$ cat src/rtl/block_slide_ctrl.sv
// Sliding-block sequencer: draws a block, holds it for FRAMES frames, erases it,
// steps it one pixel with edge bounce, and repeats until the player drops it.
module block_slide_ctrl #(
  parameter int X_MAX  = 160,
  parameter int BLK_W  = 16,
  parameter int BLK_H  = 4,
  parameter int FRAMES = 15
) (
  input  logic       clk,
  input  logic       reset,
  input  logic       start,
  input  logic       drop,
  input  logic       frame_tick,
  input  logic [6:0] y_in,
  input  logic [2:0] colour_in,
  output logic [7:0] x_out,
  output logic [6:0] y_out,
  output logic [2:0] colour_out,
  output logic       plot,
  output logic       busy,
  output logic       done,
  output logic [7:0] pos_x
);

  localparam int PXW = (BLK_W > 1) ? $clog2(BLK_W) : 1;
  localparam int PYW = (BLK_H > 1) ? $clog2(BLK_H) : 1;
  localparam int FCW = $clog2(FRAMES + 1);

  localparam logic [7:0]     X_LAST  = 8'(X_MAX - BLK_W);
  localparam logic [PXW-1:0] PX_LAST = PXW'(BLK_W - 1);
  localparam logic [PYW-1:0] PY_LAST = PYW'(BLK_H - 1);
  localparam logic [FCW-1:0] FC_LAST = FCW'(FRAMES - 1);

  typedef enum logic [2:0] {
    S_IDLE, S_DRAW, S_WAIT, S_ERASE, S_MOVE, S_DONE
  } state_t;

  state_t         state_q, state_d;
  logic [7:0]     pos_x_q, pos_x_d;
  logic           dir_q, dir_d;          // 0 = moving right, 1 = moving left
  logic [PXW-1:0] px_q, px_d;
  logic [PYW-1:0] py_q, py_d;
  logic [FCW-1:0] fc_q, fc_d;
  logic           drop_req_q, drop_req_d;
  logic [6:0]     y_lat_q, y_lat_d;
  logic [2:0]     colour_lat_q, colour_lat_d;

  logic [7:0]     x_out_q;
  logic [6:0]     y_out_q;
  logic [2:0]     colour_out_q;
  logic           plot_q, busy_q, done_q;

  logic           last_pix;
  logic [PXW-1:0] px_scan;
  logic [PYW-1:0] py_scan;

  // Raster scan over the block footprint, x fastest, wrapping to 0,0 after the last pixel.
  always_comb begin
    last_pix = (px_q == PX_LAST) && (py_q == PY_LAST);
    px_scan  = px_q + PXW'(1);
    py_scan  = py_q;
    if (px_q == PX_LAST) begin
      px_scan = '0;
      py_scan = last_pix ? '0 : py_q + PYW'(1);
    end
  end

  always_comb begin
    state_d      = state_q;
    pos_x_d      = pos_x_q;
    dir_d        = dir_q;
    px_d         = px_q;
    py_d         = py_q;
    fc_d         = fc_q;
    y_lat_d      = y_lat_q;
    colour_lat_d = colour_lat_q;
    drop_req_d   = drop_req_q | ((state_q != S_IDLE) & drop);

    case (state_q)
      S_IDLE: begin
        if (start) begin
          y_lat_d      = y_in;
          colour_lat_d = colour_in;
          pos_x_d      = '0;
          dir_d        = 1'b0;
          drop_req_d   = 1'b0;
          px_d         = '0;
          py_d         = '0;
          state_d      = S_DRAW;
        end
      end
      S_DRAW: begin
        px_d = px_scan;
        py_d = py_scan;
        if (last_pix) begin
          fc_d    = '0;
          state_d = S_WAIT;
        end
      end
      S_WAIT: begin
        if (frame_tick) begin
          if (fc_q == FC_LAST) begin
            fc_d    = '0;
            // a drop arriving on the final tick still ends the loop
            state_d = (drop_req_q || drop) ? S_DONE : S_ERASE;
          end else begin
            fc_d = fc_q + FCW'(1);
          end
        end
      end
      S_ERASE: begin
        px_d = px_scan;
        py_d = py_scan;
        if (last_pix) state_d = S_MOVE;
      end
      S_MOVE: begin
        if (!dir_q) begin
          if (pos_x_q == X_LAST) begin
            dir_d   = 1'b1;
            pos_x_d = pos_x_q - 8'd1;
          end else begin
            pos_x_d = pos_x_q + 8'd1;
          end
        end else begin
          if (pos_x_q == 8'd0) begin
            dir_d   = 1'b0;
            pos_x_d = pos_x_q + 8'd1;
          end else begin
            pos_x_d = pos_x_q - 8'd1;
          end
        end
        state_d = S_DRAW;
      end
      S_DONE:  state_d = S_IDLE;
      default: state_d = S_IDLE;
    endcase
  end

  // Outputs are registered from next-state so the first pixel lands the cycle after start.
  always_ff @(posedge clk) begin
    if (reset) begin
      state_q      <= S_IDLE;
      pos_x_q      <= '0;
      dir_q        <= 1'b0;
      px_q         <= '0;
      py_q         <= '0;
      fc_q         <= '0;
      drop_req_q   <= 1'b0;
      y_lat_q      <= '0;
      colour_lat_q <= '0;
      x_out_q      <= '0;
      y_out_q      <= '0;
      colour_out_q <= '0;
      plot_q       <= 1'b0;
      busy_q       <= 1'b0;
      done_q       <= 1'b0;
    end else begin
      state_q      <= state_d;
      pos_x_q      <= pos_x_d;
      dir_q        <= dir_d;
      px_q         <= px_d;
      py_q         <= py_d;
      fc_q         <= fc_d;
      drop_req_q   <= drop_req_d;
      y_lat_q      <= y_lat_d;
      colour_lat_q <= colour_lat_d;
      x_out_q      <= pos_x_d + 8'(px_d);
      y_out_q      <= y_lat_d + 7'(py_d);
      colour_out_q <= (state_d == S_DRAW) ? colour_lat_d : 3'd0;
      plot_q       <= (state_d == S_DRAW) || (state_d == S_ERASE);
      busy_q       <= (state_d != S_IDLE);
      done_q       <= (state_d == S_DONE);
    end
  end

  assign x_out      = x_out_q;
  assign y_out      = y_out_q;
  assign colour_out = colour_out_q;
  assign plot       = plot_q;
  assign busy       = busy_q;
  assign done       = done_q;
  assign pos_x      = pos_x_q;

endmodule

$ cat config.mk
export PLATFORM = asap7
export DESIGN_NAME = block_slide_ctrl
export DESIGN_NICKNAME = d
export VERILOG_FILES = /design/src/rtl/block_slide_ctrl.sv
export SDC_FILE = /design/constraint.sdc
export NUM_CORES = 1
export LEC_CHECK = 0
export ABC_AREA = 1
export BUFFER_PORTS_ARGS = -buffer_cell BUFx2_ASAP7_75t_R
export CAP_MARGIN = 5
export CORE_MARGIN = 0.5
export CORE_UTILIZATION = 55
export CORNER = BC
export CTS_CLUSTER_SIZE = 30
export DETAILED_ROUTE_END_ITERATION = 6
export PLACE_DENSITY = 0.78
export SYNTH_ARGS = -nofsm -noshare
export SYNTH_HDL_FRONTEND = slang
export SYNTH_SLANG_ARGS = --single-unit
$ cat constraint.sdc
# times in ps, capacitances in fF
create_clock -name clk -period 740 [get_ports clk]
set_clock_uncertainty 5 [all_clocks]
set_input_delay 148 -clock clk [delete_from_list [all_inputs] [get_ports clk]]
set_output_delay 148 -clock clk [all_outputs]
set_load 2 [all_outputs]
# ---- Word level (Yosys, flattened, before mapping)
# Cells that the tools add are included.
# W data, S select, Z words.
dict set report totals {
  regBits 54
  out_inout_bits 29
  elab_cells 86
}
dict set report op_classes {
  n_addsub 7
  n_eq_ne 14
  n_mux 34
  bitwise_logic 3
  reduce_logical 13
}
# cell count
set op_table {}
lappend op_table {{$mux W8} 4}
lappend op_table {{$mux W3} 8}
lappend op_table {{$mux W4} 5}
lappend op_table {{$pmux W4 S2} 2}
lappend op_table {{$pmux W8 S2} 1}
lappend op_table {{$pmux W3 S5} 1}
lappend op_table {{$mux W7} 2}
lappend op_table {{$eq A3 B2 Y1 const B} 3}
lappend op_table {{$add A4 B1 Y4 const B} 2}
lappend op_table {{$add A8 B1 Y8 const B} 1}
lappend op_table {{$add A8 B4 Y8} 1}
lappend op_table {{$eq A4 B4 Y1 const B} 2}
lappend op_table {{$eq A8 B8 Y1 const B} 1}
lappend op_table {{$logic_not A8 Y1} 1}
lappend op_table {{$sub A8 B1 Y8 const B} 1}
lappend op_table {{$add A7 B2 Y7} 1}
lappend op_table {{$eq A3 B1 Y1 const B} 2}
lappend op_table {{$eq A3 B3 Y1 const B} 2}
lappend op_table {{$mux W1} 6}
lappend op_table {{$mux W2} 3}
lappend op_table {{$ne A2 B2 Y1 const B} 3}
lappend op_table {{$reduce_bool A3 Y1} 2}
lappend op_table {{$pmux W2 S2} 1}
lappend op_table {{$reduce_bool A2 Y1} 2}
lappend op_table {{other kinds (12)} 14}

# ---- Depth between registers and ports, before layout
# Gate-level depths: netlist of the first run.
dict set report depth {
  depth_word 8
  ltp_mapped 15
  mapped_depth_nobuf 14
}

# ---- Least setup slack after synthesis of the first run
# No wires, ideal clock.
dict set report synth_timing {
  path_kind {in2reg}
  from {input start}
  to {register x_out_q[6], in the netlist x_out[6]}
  setup_time_ps 15.3
  t_arrival_ps 366.7
  required_ps 719.7
  path_slack_ps 353.0
  cell_stages 12
  path_cell_list {BUFx2 > AOI21x1 > AO32x1 > BUFx2 > FAx1 > INVx1 > NOR2x2 > AOI21x1 > AOI21x1 > NOR2x2 > XOR2x1 > NOR2x2}
}
dict set report synth_between {
  elab_chain_cells 3
}
# element line_no
set synth_lines {}
lappend synth_lines {{start: declaration} 11} ;# input logic start,
lappend synth_lines {{$mux W4} 81} ;# if (start) begin
lappend synth_lines {{$pmux W4 S2} 79} ;# case (state_q)
lappend synth_lines {{net px_d[1]} 41} ;# logic [PXW-1:0] px_q, px_d;
lappend synth_lines {{$add A8 B4 Y8} 167} ;# x_out_q <= pos_x_d + 8'(px_d);
lappend synth_lines {{end signal: assignment} 167}
lappend synth_lines {{end: declaration} 48} ;# logic [7:0] x_out_q;
# The timed path passes the listed nets, and every way through them passes these cells.
# A chain may end at the register's enable or synchronous reset.

# ---- Worst setup path in the final report of the first run
dict set report layout_timing {
  from {input start}
  to {register x_out_q[6], in the netlist x_out[6]}
}
dict set report layout_between {
  elab_chain_cells 3
}
# element line_no
set layout_lines {}
lappend layout_lines {{$mux W8 / $mux W4 (equally long branches)} 81}
lappend layout_lines {{$pmux W8 S2 / $pmux W4 S2 (equally long branches)} 79}
lappend layout_lines {{$add A8 B4 Y8 *} 167}
# Every way passes the cells marked *; elsewhere a longest branch is shown, timed or not.

==> results of run 1 <==
## sequential cells by signal, summed over array words and instances (netlist names)
signal	count
fc_q	4
colour_lat_q	3
state_q	3
y_lat_q	7
busy	1
px_q	4
y_out	7
dir_q	1
pos_x	8
plot	1
drop_req_q	1
x_out	8
py_q	2
colour_out	3
done	1
## metrics by stage
step | instances | total power, W | setup slack (ps) | util (%) | instance area, um^2
floorplan | 400 | 0.000144 | 353 | - | 46.9
global placement | 497 | 0.000149 | 339 | 60.2 | 50.8
detailed placement | 497 | 0.000149 | 331 | 60.2 | 50.8
CTS | 505 | 0.000199 | 385 | 61.0 | 51.4
global route | 505 | 0.000203 | 376 | 61.0 | 51.4
finish | 505 | 0.000198 | 384 | 61.0 | 51.4
## cell families (layout without fill, tap and decap cells)
family	count (synthesis)	count (layout)	share of synthesized area, %
DFF	54	54	33.5
xor gates and xnor gates	5	5	1.77
adders and majority gates	3	3	1.30
buffers and inverters	90	127	10.1
AOI/OAI and AO/OA	83	83	19.0
and+or+nand+nor	165	165	34.3
## synthesized netlist by cell type
library cell  instances  share of area, %
OA21x2                9               2.0
OR2x2                 3              0.56
NOR2x2                9               2.8
NOR3x1                1              0.34
DFFHQNx1             54                34
OR4x1                 2              0.43
INVx2                 3              0.37
NOR2x1               59                11
INVx1                71               6.6
OA211x2               2              0.50
AO21x1               25               4.7
OR3x1                 2              0.37
BUFx6f                1              0.31
XOR2x1                2              0.75
XNOR2x2               1              0.34
BUFx2                 7               1.1
OAI21x1              19               4.7
BUFx3                 2              0.37
INVx3                 1              0.16
NAND2x2              11               3.4
BUFx4f                4              0.99
AOI22x1               2              0.62
NAND3x1               4               1.4
INVx4                 1              0.19
FAx1                  3               1.3
AND3x1               15               2.8
XOR2x2                2              0.68
AND4x1                2              0.43
AOI21x1              19               4.7
OR5x1                 1              0.25
AND5x1                1              0.25
AO32x1                5               1.2
NAND2x1              34               6.3
OA22x2                2              0.62
AND2x2               21               3.9
## area by class of cell
type	instances	area (um^2)
clock buffers	5	0.365
clock inverters	3	0.306
fillers	472	32.8
inverters	76	3.44
multi-input cells	256	26.5
flip-flops and latches	54	15.7
well taps	68	1.98
repair buffers	43	3.13
## critical path: stages
cell and delay [ps]:
BUFx2 20, OAI21x1 28, NOR2x1 12, AO21x1 19, NOR2x1 14, FAx1 32, INVx1 24, NOR2x2 11
AOI21x1 8, AOI21x1 17, NOR2x2 15, XOR2x1 22, NOR2x2 7
## power by group through the flow
stage          sequential, W   clock, W  combinational (W)
2_1_floorplan       0.000121          0          0.0000228
3_3_place_gp        0.000121          0          0.0000275
3_5_place_dp        0.000121          0          0.0000277
4_1_cts             0.000117  0.0000537          0.0000279
5_1_grt             0.000118  0.0000566          0.0000292
6_report            0.000117  0.0000526          0.0000277
## layout by cell type, fill, tap and decap left out
cell,n
BUFx2,48
OA211x2,2
NAND3x1,4
NOR3x1,1
XOR2x2,2
FAx1,3
NAND2x1,34
AND5x1,1
INVx2,3
OR5x1,1
OR4x1,2
OR2x2,3
NOR2x2,9
NAND2x2,11
OA22x2,2
AND3x1,15
XNOR2x2,1
INVx3,1
OR3x1,2
INVx5,3
NOR2x1,59
INVx4,1
AOI21x1,19
OA21x2,9
AO32x1,5
OAI21x1,19
XOR2x1,2
INVx1,71
AO21x1,25
AND2x2,21
DFFHQNx1,54
AND4x1,2
AOI22x1,2
## routing by layer
layer / vias up / GRT usage [%] / part of all wire [%]
M7: - / 0 / 0
M4: 23 / 1.69 / 7.0
M5: 0 / 1.87 / 1.8
M1: 1307 / - / -
M6: 0 / 0 / 0
M3: 136 / 19.6 / 52
M2: 1590 / 20.4 / 39
## path summary, 6_finish.rpt
path	end	slack (ps)	cells past startpoint
min reg2reg	y_lat_q[6]	44	2
max reg2reg	x_out[6]	399	13
max	x_out[6]	384	13
min	y_lat_q[6]	44	2
==> run metrics, run 1 <==
post-synth net total between 400 and 500; Reg clk slew, reported paths just under 40 ps; Slew Viols, Final 0; share of cells above drive strength 1 26.5%; Leak 32.2 nW; Starting Density 55.7%; Clk pwr share a little over a quarter; Synth Cell Area between 40 and 50 um^2; internal power 0.000140 W; final setup vio count 0; Yosys cell types 35; status complete, no violations; M4 wire length around 49 um; clock root buffer master BUFx2; sequential-to-total area share from yosys stat 33.5%; post-layout minimum cycle time 356 ps; max-cap violations 0; Max transition margin between 60% and 70%; worst path required time 767 ps; 1st-iter DRT viols 50; worst-skew pair later-pin latency about 45 ps; Critical Path End Type register; via count of the first global-routing pass 2940; Die Width 10.2 um; DRC viols 0; diodes inserted 0; reg2reg start state_q[0]; Die Span Y 10.2 um; H-tree Lvls 2; number of hold violations in the final report 0; post_cts resized 0; largest net degree at the start of global routing 29; Final HPWL DP 562 um; Yosys reg bits 54; Psw 0.0000572 W; Worst setup startpoint start; Hold Path Origin y_lat_q[6]; port buffer count 43; P&R area growth vs syn 9.56%; remaining antenna violation count 0; num rows 34; Clock Path Buffers 2; RSZ-0062 raised after global routing no; core area 84.3 um^2; Sequential Power Share 59.3%; Routed WL 704 um; worst ir drop on vdd roughly 1.3 mV; setup tns final 0 ps; Ports 44; fin crit share 48.1%; post-CTS setup buffers 0; DRT M2 WL 276 um; Final #Nets 454; PwrDens a little under 4000 mW/mm^2; global-route wire length before repair 1.22 mm; Tightest Hold Check Type reg -> reg; switching share of total power 28.9%; grt total ovfl 0; Avg Vias per Cell 6.05; drt wl/cell 1.39 um; Synth Instances 400; GRT Resource Usage Total under 10%; hold_buf cts 0; Inserted Clock Buffers 5; Mapped Avg Cell Area 0.117 um^2; Warnings, synthesis 1; critical path peak fanout 10; Setup CP Type in -> reg; Gate power share 14.0%; Setup crit start kind primary input; Least-Margin Pin Slew approximately 130 ps; worst path arrival time 383 ps; f_max 2.81 GHz; Hold WS 44.5 ps; Sinks on Clock Net between 50 and 60; via count 3056; die area 105 um^2; CTS tree done; Placer Congestion 0.545; M3 wire len 365 um; drt first pass iters 4
(Power assumes the default switching activity.)
==> run 2, diff against run 1 <==
==> constraint.sdc (replaced) <==
# times in ps, capacitances in fF
create_clock -name clk -period 340 [get_ports clk]
set_clock_uncertainty 5 [all_clocks]
set_input_delay 68 -clock clk [delete_from_list [all_inputs] [get_ports clk]]
set_output_delay 68 -clock clk [all_outputs]
set_load 2 [all_outputs]
==> run metrics, run 2 (synthesis gave the netlist of run 1 again) <==
PwrDens 8910 mW/mm^2 (+130%); Critical Path End Type register; Slew Viols, Final 0 (unchanged); post-layout minimum cycle time 313 ps; crit-path cells NAND2x2 > NOR2x2 > AOI21x1 > NAND2x1 > AO32x1 > FAx1 > INVx1 > NOR2x2 > AOI21x1 > AOI21x1 > NOR2x2 > XOR2x1 > NOR2x2; critical path peak fanout 5 (-5); number of hold violations in the final report 0 (unchanged); grt total ovfl 0 (unchanged); GRT Resource Usage Total 9.06% (about the same); via count of the first global-routing pass 2949 (+0.31%); drt first pass iters 4 (unchanged); Final HPWL DP 574 um (+2.2%); post-CTS setup buffers 0 (unchanged); Max stage delay cell, worst path DFFHQNx1; remaining antenna violation count 0 (unchanged); Util after Layout 62.2% (+1.2 points); M3 wire len 370 um (+1.4%); setup tns final 0 ps (unchanged); num rows 34 (unchanged); Final #Nets 461 (+1.5%); Max transition margin 63.6% (+2.7 points); 1st-iter DRT viols 65 (+30%); area occupied by registers 15.7 um^2 (unchanged); Hold WS 41.0 ps (-3.45 ps); DRT M2 WL 278 um (+0.72%); Setup crit start kind register; port buffer count 43 (unchanged); commonest non-fill, non-tap cell in the layout INVx1; worst ir drop on vdd 2.84 mV (+130%); Routed WL 714 um (+1.4%); global-route wire length before repair 1.22 mm (-0.49%); Starting Density 55.7% (unchanged); Avg Vias per Cell 6.10 (+0.73%); worst path arrival time 341 ps (-43 ps); Ports 44 (unchanged); M4 wire length 53 um (+8.2%); fillcell total 476 (+0.85%); crit-path max cell delay 58 ps (+26 ps); commonest non-fill, non-tap cells in the layout INVx1, NOR2x1, DFFHQNx1; Sinks on Clock Net 54 (unchanged); Setup CP Type reg -> reg; via count 3121 (+2.1%); RSZ-0062 raised after global routing no; largest net degree at the start of global routing 28 (-3.4%); fin worst setup slack 27.4 ps (-357 ps); status complete, no violations; max-cap violations 0 (unchanged); worst-skew pair later-pin latency 44 ps (about the same); P&R area growth vs syn 11.6%; Die Width 10.2 um (unchanged); Leak 33.4 nW (+3.7%); Multi-input gate area 26.5 um^2 (unchanged); drt wl/cell 1.39 um (about the same); Clock Path Buffers 2 (unchanged); CTS tree done; Tightest Hold Check Type in -> reg; Die Span Y 10.2 um (unchanged); post_cts resized 0 (unchanged); hold_buf cts 0 (unchanged); pre-CTS setup slack 22.6 ps (-309 ps); H-tree Lvls 2 (unchanged); Placer Congestion 0.548 (+0.57%); placed instance area 51.4 um^2 (+1.2%); share of cells above drive strength 1 27.7% (+1.2 points); Inserted Clock Buffers 5 (unchanged); diodes inserted 0 (unchanged); worst path required time 368 ps (-399 ps); Reg clk slew, reported paths 37 ps (-2 ps); fin crit share 91.9%; Least-Margin Pin Slew 117 ps (-8.58 ps); f_max 3.20 GHz; Crit path top cell by count NOR2x2; clock root buffer master BUFx2; fin area 52.4 um^2 (+1.9%); die area 105 um^2 (unchanged); DRC viols 0 (unchanged); final setup vio count 0 (unchanged); core area 84.3 um^2 (unchanged)
-- run 2: critical path, delay by kind of cell, from the launching register on --
kind,cells,cell delay [ps]
and+or+nand+nor,6,85
AOI/OAI and AO/OA,4,72
buffers and inverters,1,24
DFF,1,58
xor gates and xnor gates,1,22
adders and majority gates,1,32
-- run 2: per-stage QoR --
| step | instances | power, W |
|---|---|---|
| 4_1_cts | 512 | 0.000469 |
| 3_3_place_gp | 504 | 0.000325 |
| 2_1_floorplan | 400 | 0.000313 |
| 3_5_place_dp | 504 | 0.000326 |
| 6_report | 512 | 0.000467 |
| 5_1_grt | 512 | 0.000479 |
-- run 2: path summary, 6_finish.rpt --
path | from | to | slack [ps] | depth (start not counted)
max | pos_x[1] | x_out[6] | 27 | 13
min | drop | drop_req_q | 41 | 4
max reg2reg | pos_x[1] | x_out[6] | 27 | 13
min reg2reg | y_lat_q[6] | y_lat_q[6] | 44 | 2
-- run 2: final cells by class --
cell class	count	share of cell area, %
Multi-Input combinational cell	256	50.5
Sequential cell	54	30.0
Clock buffer	7	1.75
Timing Repair Buffer	50	7.15
Clock inverter	1	0.223
Inverter	76	6.56
Tap cell	68	3.78
-- run 2: metal layers --
layer	GRT usage, %	vias up	share of wire (%)
M7	0	-	0
M6	0	0	0
M5	1.87	0	1.7
M4	1.85	24	7.4
M3	19.6	123	52
M2	20.3	1652	39
M1	-	1322	-
-- run 2: power by group --
group	total, W	internal, W	switching (W)
Sequential	0.000255	0.000251	0.00000419
Clock	0.000151	0.0000698	0.0000808
Combinational	0.0000615	0.0000262	0.0000352
==> run 3, diff against run 2 <==
--- a/config.mk
+++ b/config.mk
@@ -13,7 +13,7 @@
 export CORNER = BC
 export CTS_CLUSTER_SIZE = 30
 export DETAILED_ROUTE_END_ITERATION = 6
-export PLACE_DENSITY = 0.78
+export PLACE_DENSITY_LB_ADDON = 0.12
 export SYNTH_ARGS = -nofsm -noshare
 export SYNTH_HDL_FRONTEND = slang
 export SYNTH_SLANG_ARGS = --single-unit
==> run metrics, run 3 (synthesis gave the netlist of run 1 again) <==
share of cells above drive strength 1 28.2% (+0.49 points); WHS Path Cells 3 (-1); core area 84.3 um^2 (unchanged); Sinks on Clock Net 54 (unchanged); CP top delay family simple AND/OR/NAND/NOR gates; global-route wire length before repair 1.22 mm (+0.16%); Inserted Clock Buffers 5 (unchanged); post-CTS setup buffers 0 (unchanged); f_max 3.17 GHz (-0.82%); diodes inserted 0 (unchanged); number of hold violations in the final report 0 (unchanged); R2R setup slack 25 ps (-3 ps); Buf/Inv on CP 1 (unchanged); reg2reg start pos_x[1]; Final HPWL DP 580 um (+1.1%); Worst Reg-to-Reg Cells 13 (unchanged); worst ir drop on vdd 3.09 mV (+8.7%); port buffer count 43 (unchanged); fillcell total 477 (+0.21%); Critical Path End x_out[6]; clock root buffer master BUFx2; via count 3104 (-0.54%); DP Cell Count 507 (+0.60%); P&R area growth vs syn 12.0%; Clock Path Buffers 2 (unchanged); Least-Margin Pin Slew 114 ps (-2.33 ps); worst-skew pair later-pin latency 44 ps (about the same); Crit path top cell by count NOR2x2; 1st-iter DRT viols 54 (-17%); Routed WL 719 um (+0.70%); post-layout minimum cycle time 315 ps (+2.60 ps); Die Span Y 10.2 um (unchanged); setup tns final 0 ps (unchanged); Setup crit start kind register; Tightest Hold Check Type in -> reg; die area 105 um^2 (unchanged); fin crit share 92.7% (+0.76 points); worst path arrival time 342 ps (about the same); Max transition margin 64.3% (+0.73 points); Levels on crit path 13 (unchanged); Placer Congestion 0.535 (-2.3%); Worst R2R End x_out[6]; commonest non-fill, non-tap cell in the layout INVx1; Die Width 10.2 um (unchanged); remaining antenna violation count 0 (unchanged); Multi-input gate area 26.5 um^2 (unchanged); Reg clk slew, reported paths 37 ps (about the same); CTS tree done; final setup vio count 0 (unchanged); Slew Viols, Final 0 (unchanged); area occupied by registers 15.7 um^2 (unchanged); M4 wire length 42 um (-21%); status complete, no violations; Setup CP Type reg -> reg; Avg Vias per Cell 6.03 (-1.1%); via count of the first global-routing pass 2889 (-2.0%); Worst setup startpoint pos_x[1]; Max stage delay cell, worst path DFFHQNx1; critical path peak fanout 5 (unchanged); commonest non-fill, non-tap cells in the layout INVx1, NOR2x1, DFFHQNx1; grt total ovfl 0 (unchanged); drt wl/cell 1.40 um (+0.11%); Ports 44 (unchanged); DRC viols 0 (unchanged); drt first pass iters 3 (-1); H-tree Lvls 2 (unchanged); crit-path cells NAND2x2 > NOR2x2 > AOI21x1 > NAND2x1 > AO32x1 > FAx1 > INVx1 > NOR2x2 > AOI21x1 > AOI21x1 > NOR2x2 > XOR2x1 > NOR2x2; RSZ-0062 raised after global routing no; GRT Resource Usage Total 9.14% (+0.076 points); num rows 34 (unchanged); hold_buf cts 0 (unchanged); Leak 33.7 nW (+0.98%); largest net degree at the start of global routing 28 (unchanged); crit-path max cell delay 58 ps (about the same); M3 wire len 372 um (+0.54%); max-cap violations 0 (unchanged); Final #Nets 464 (+0.65%); fin cells 515 (+0.59%); DRT M2 WL 283 um (+1.8%); PwrDens 8740 mW/mm^2 (-1.9%); post_cts resized 0 (unchanged); Starting Density 55.7% (unchanged); worst path required time 366 ps (-2 ps); Critical Path End Type register
## run 3: cell types whose count changed in the layout (fill, tap and decap cells not counted)
| cell | change |
|---|---|
| INVx6 | -1 |
| INVx3 | +1 |
| BUFx3 | +3 |
| BUFx4f | -1 |
| BUFx2 | +1 |
## run 3: through the flow
stage	total power (W)	util (%)	setup slack (ps)	instance area, um^2	hold slack [ps]
5_1_grt	0.000470	62.4	11.3	52.6	39.4
2_1_floorplan	0.000313	-	23.1	46.9	40.4
3_5_place_dp	0.000326	61.3	23.0	51.6	41.9
3_3_place_gp	0.000325	61.3	26.2	51.6	41.5
4_1_cts	0.000461	62.4	25.3	52.6	41.2
6_report	0.000460	62.4	24.8	52.6	40.8
## run 3: final cells by class
class / count / share of cell area [%]
clock inverters: 1 / 0.139
inverters: 76 / 6.54
repair buffers: 53 / 7.62
flip-flops and latches: 54 / 29.9
multi-input cells: 256 / 50.3
clock buffers: 7 / 1.66
well taps: 68 / 3.77
## run 3: worst reg2reg max path: cells and delay by family, from the launching register on
kind / cells / stage delay, ps
simple gates: 6 / 87
compound gates: 4 / 74
flops: 1 / 58
fa+ha+maj: 1 / 32
buf+inv: 1 / 24
xor+xnor: 1 / 22
## run 3: worst min path at each step
stage	start	endpoint	slack (ps)
after floorplan	y_lat_q[6]	y_lat_q[6]	40
after detailed placement	y_lat_q[6]	y_lat_q[6]	42
after CTS	start	drop_req_q	41
after global placement	y_lat_q[6]	y_lat_q[6]	42
final	start	drop_req_q	41
after global routing	start	drop_req_q	39
## run 3: power by group
group / switching (W) / internal (W)
clock network: 0.0000779 / 0.0000651
logic: 0.0000353 / 0.0000262
registers: 0.00000416 / 0.000251
## run 3: metal layers
layer  up-vias  GRT usage, %  part of all wire [%]
M7           -             0                     0
M6           0             0                     0
M5           0          2.54                   2.9
M4          32          1.97                   5.8
M3         121          19.5                    52
M2        1624          20.1                    39
M1        1327             -                     -
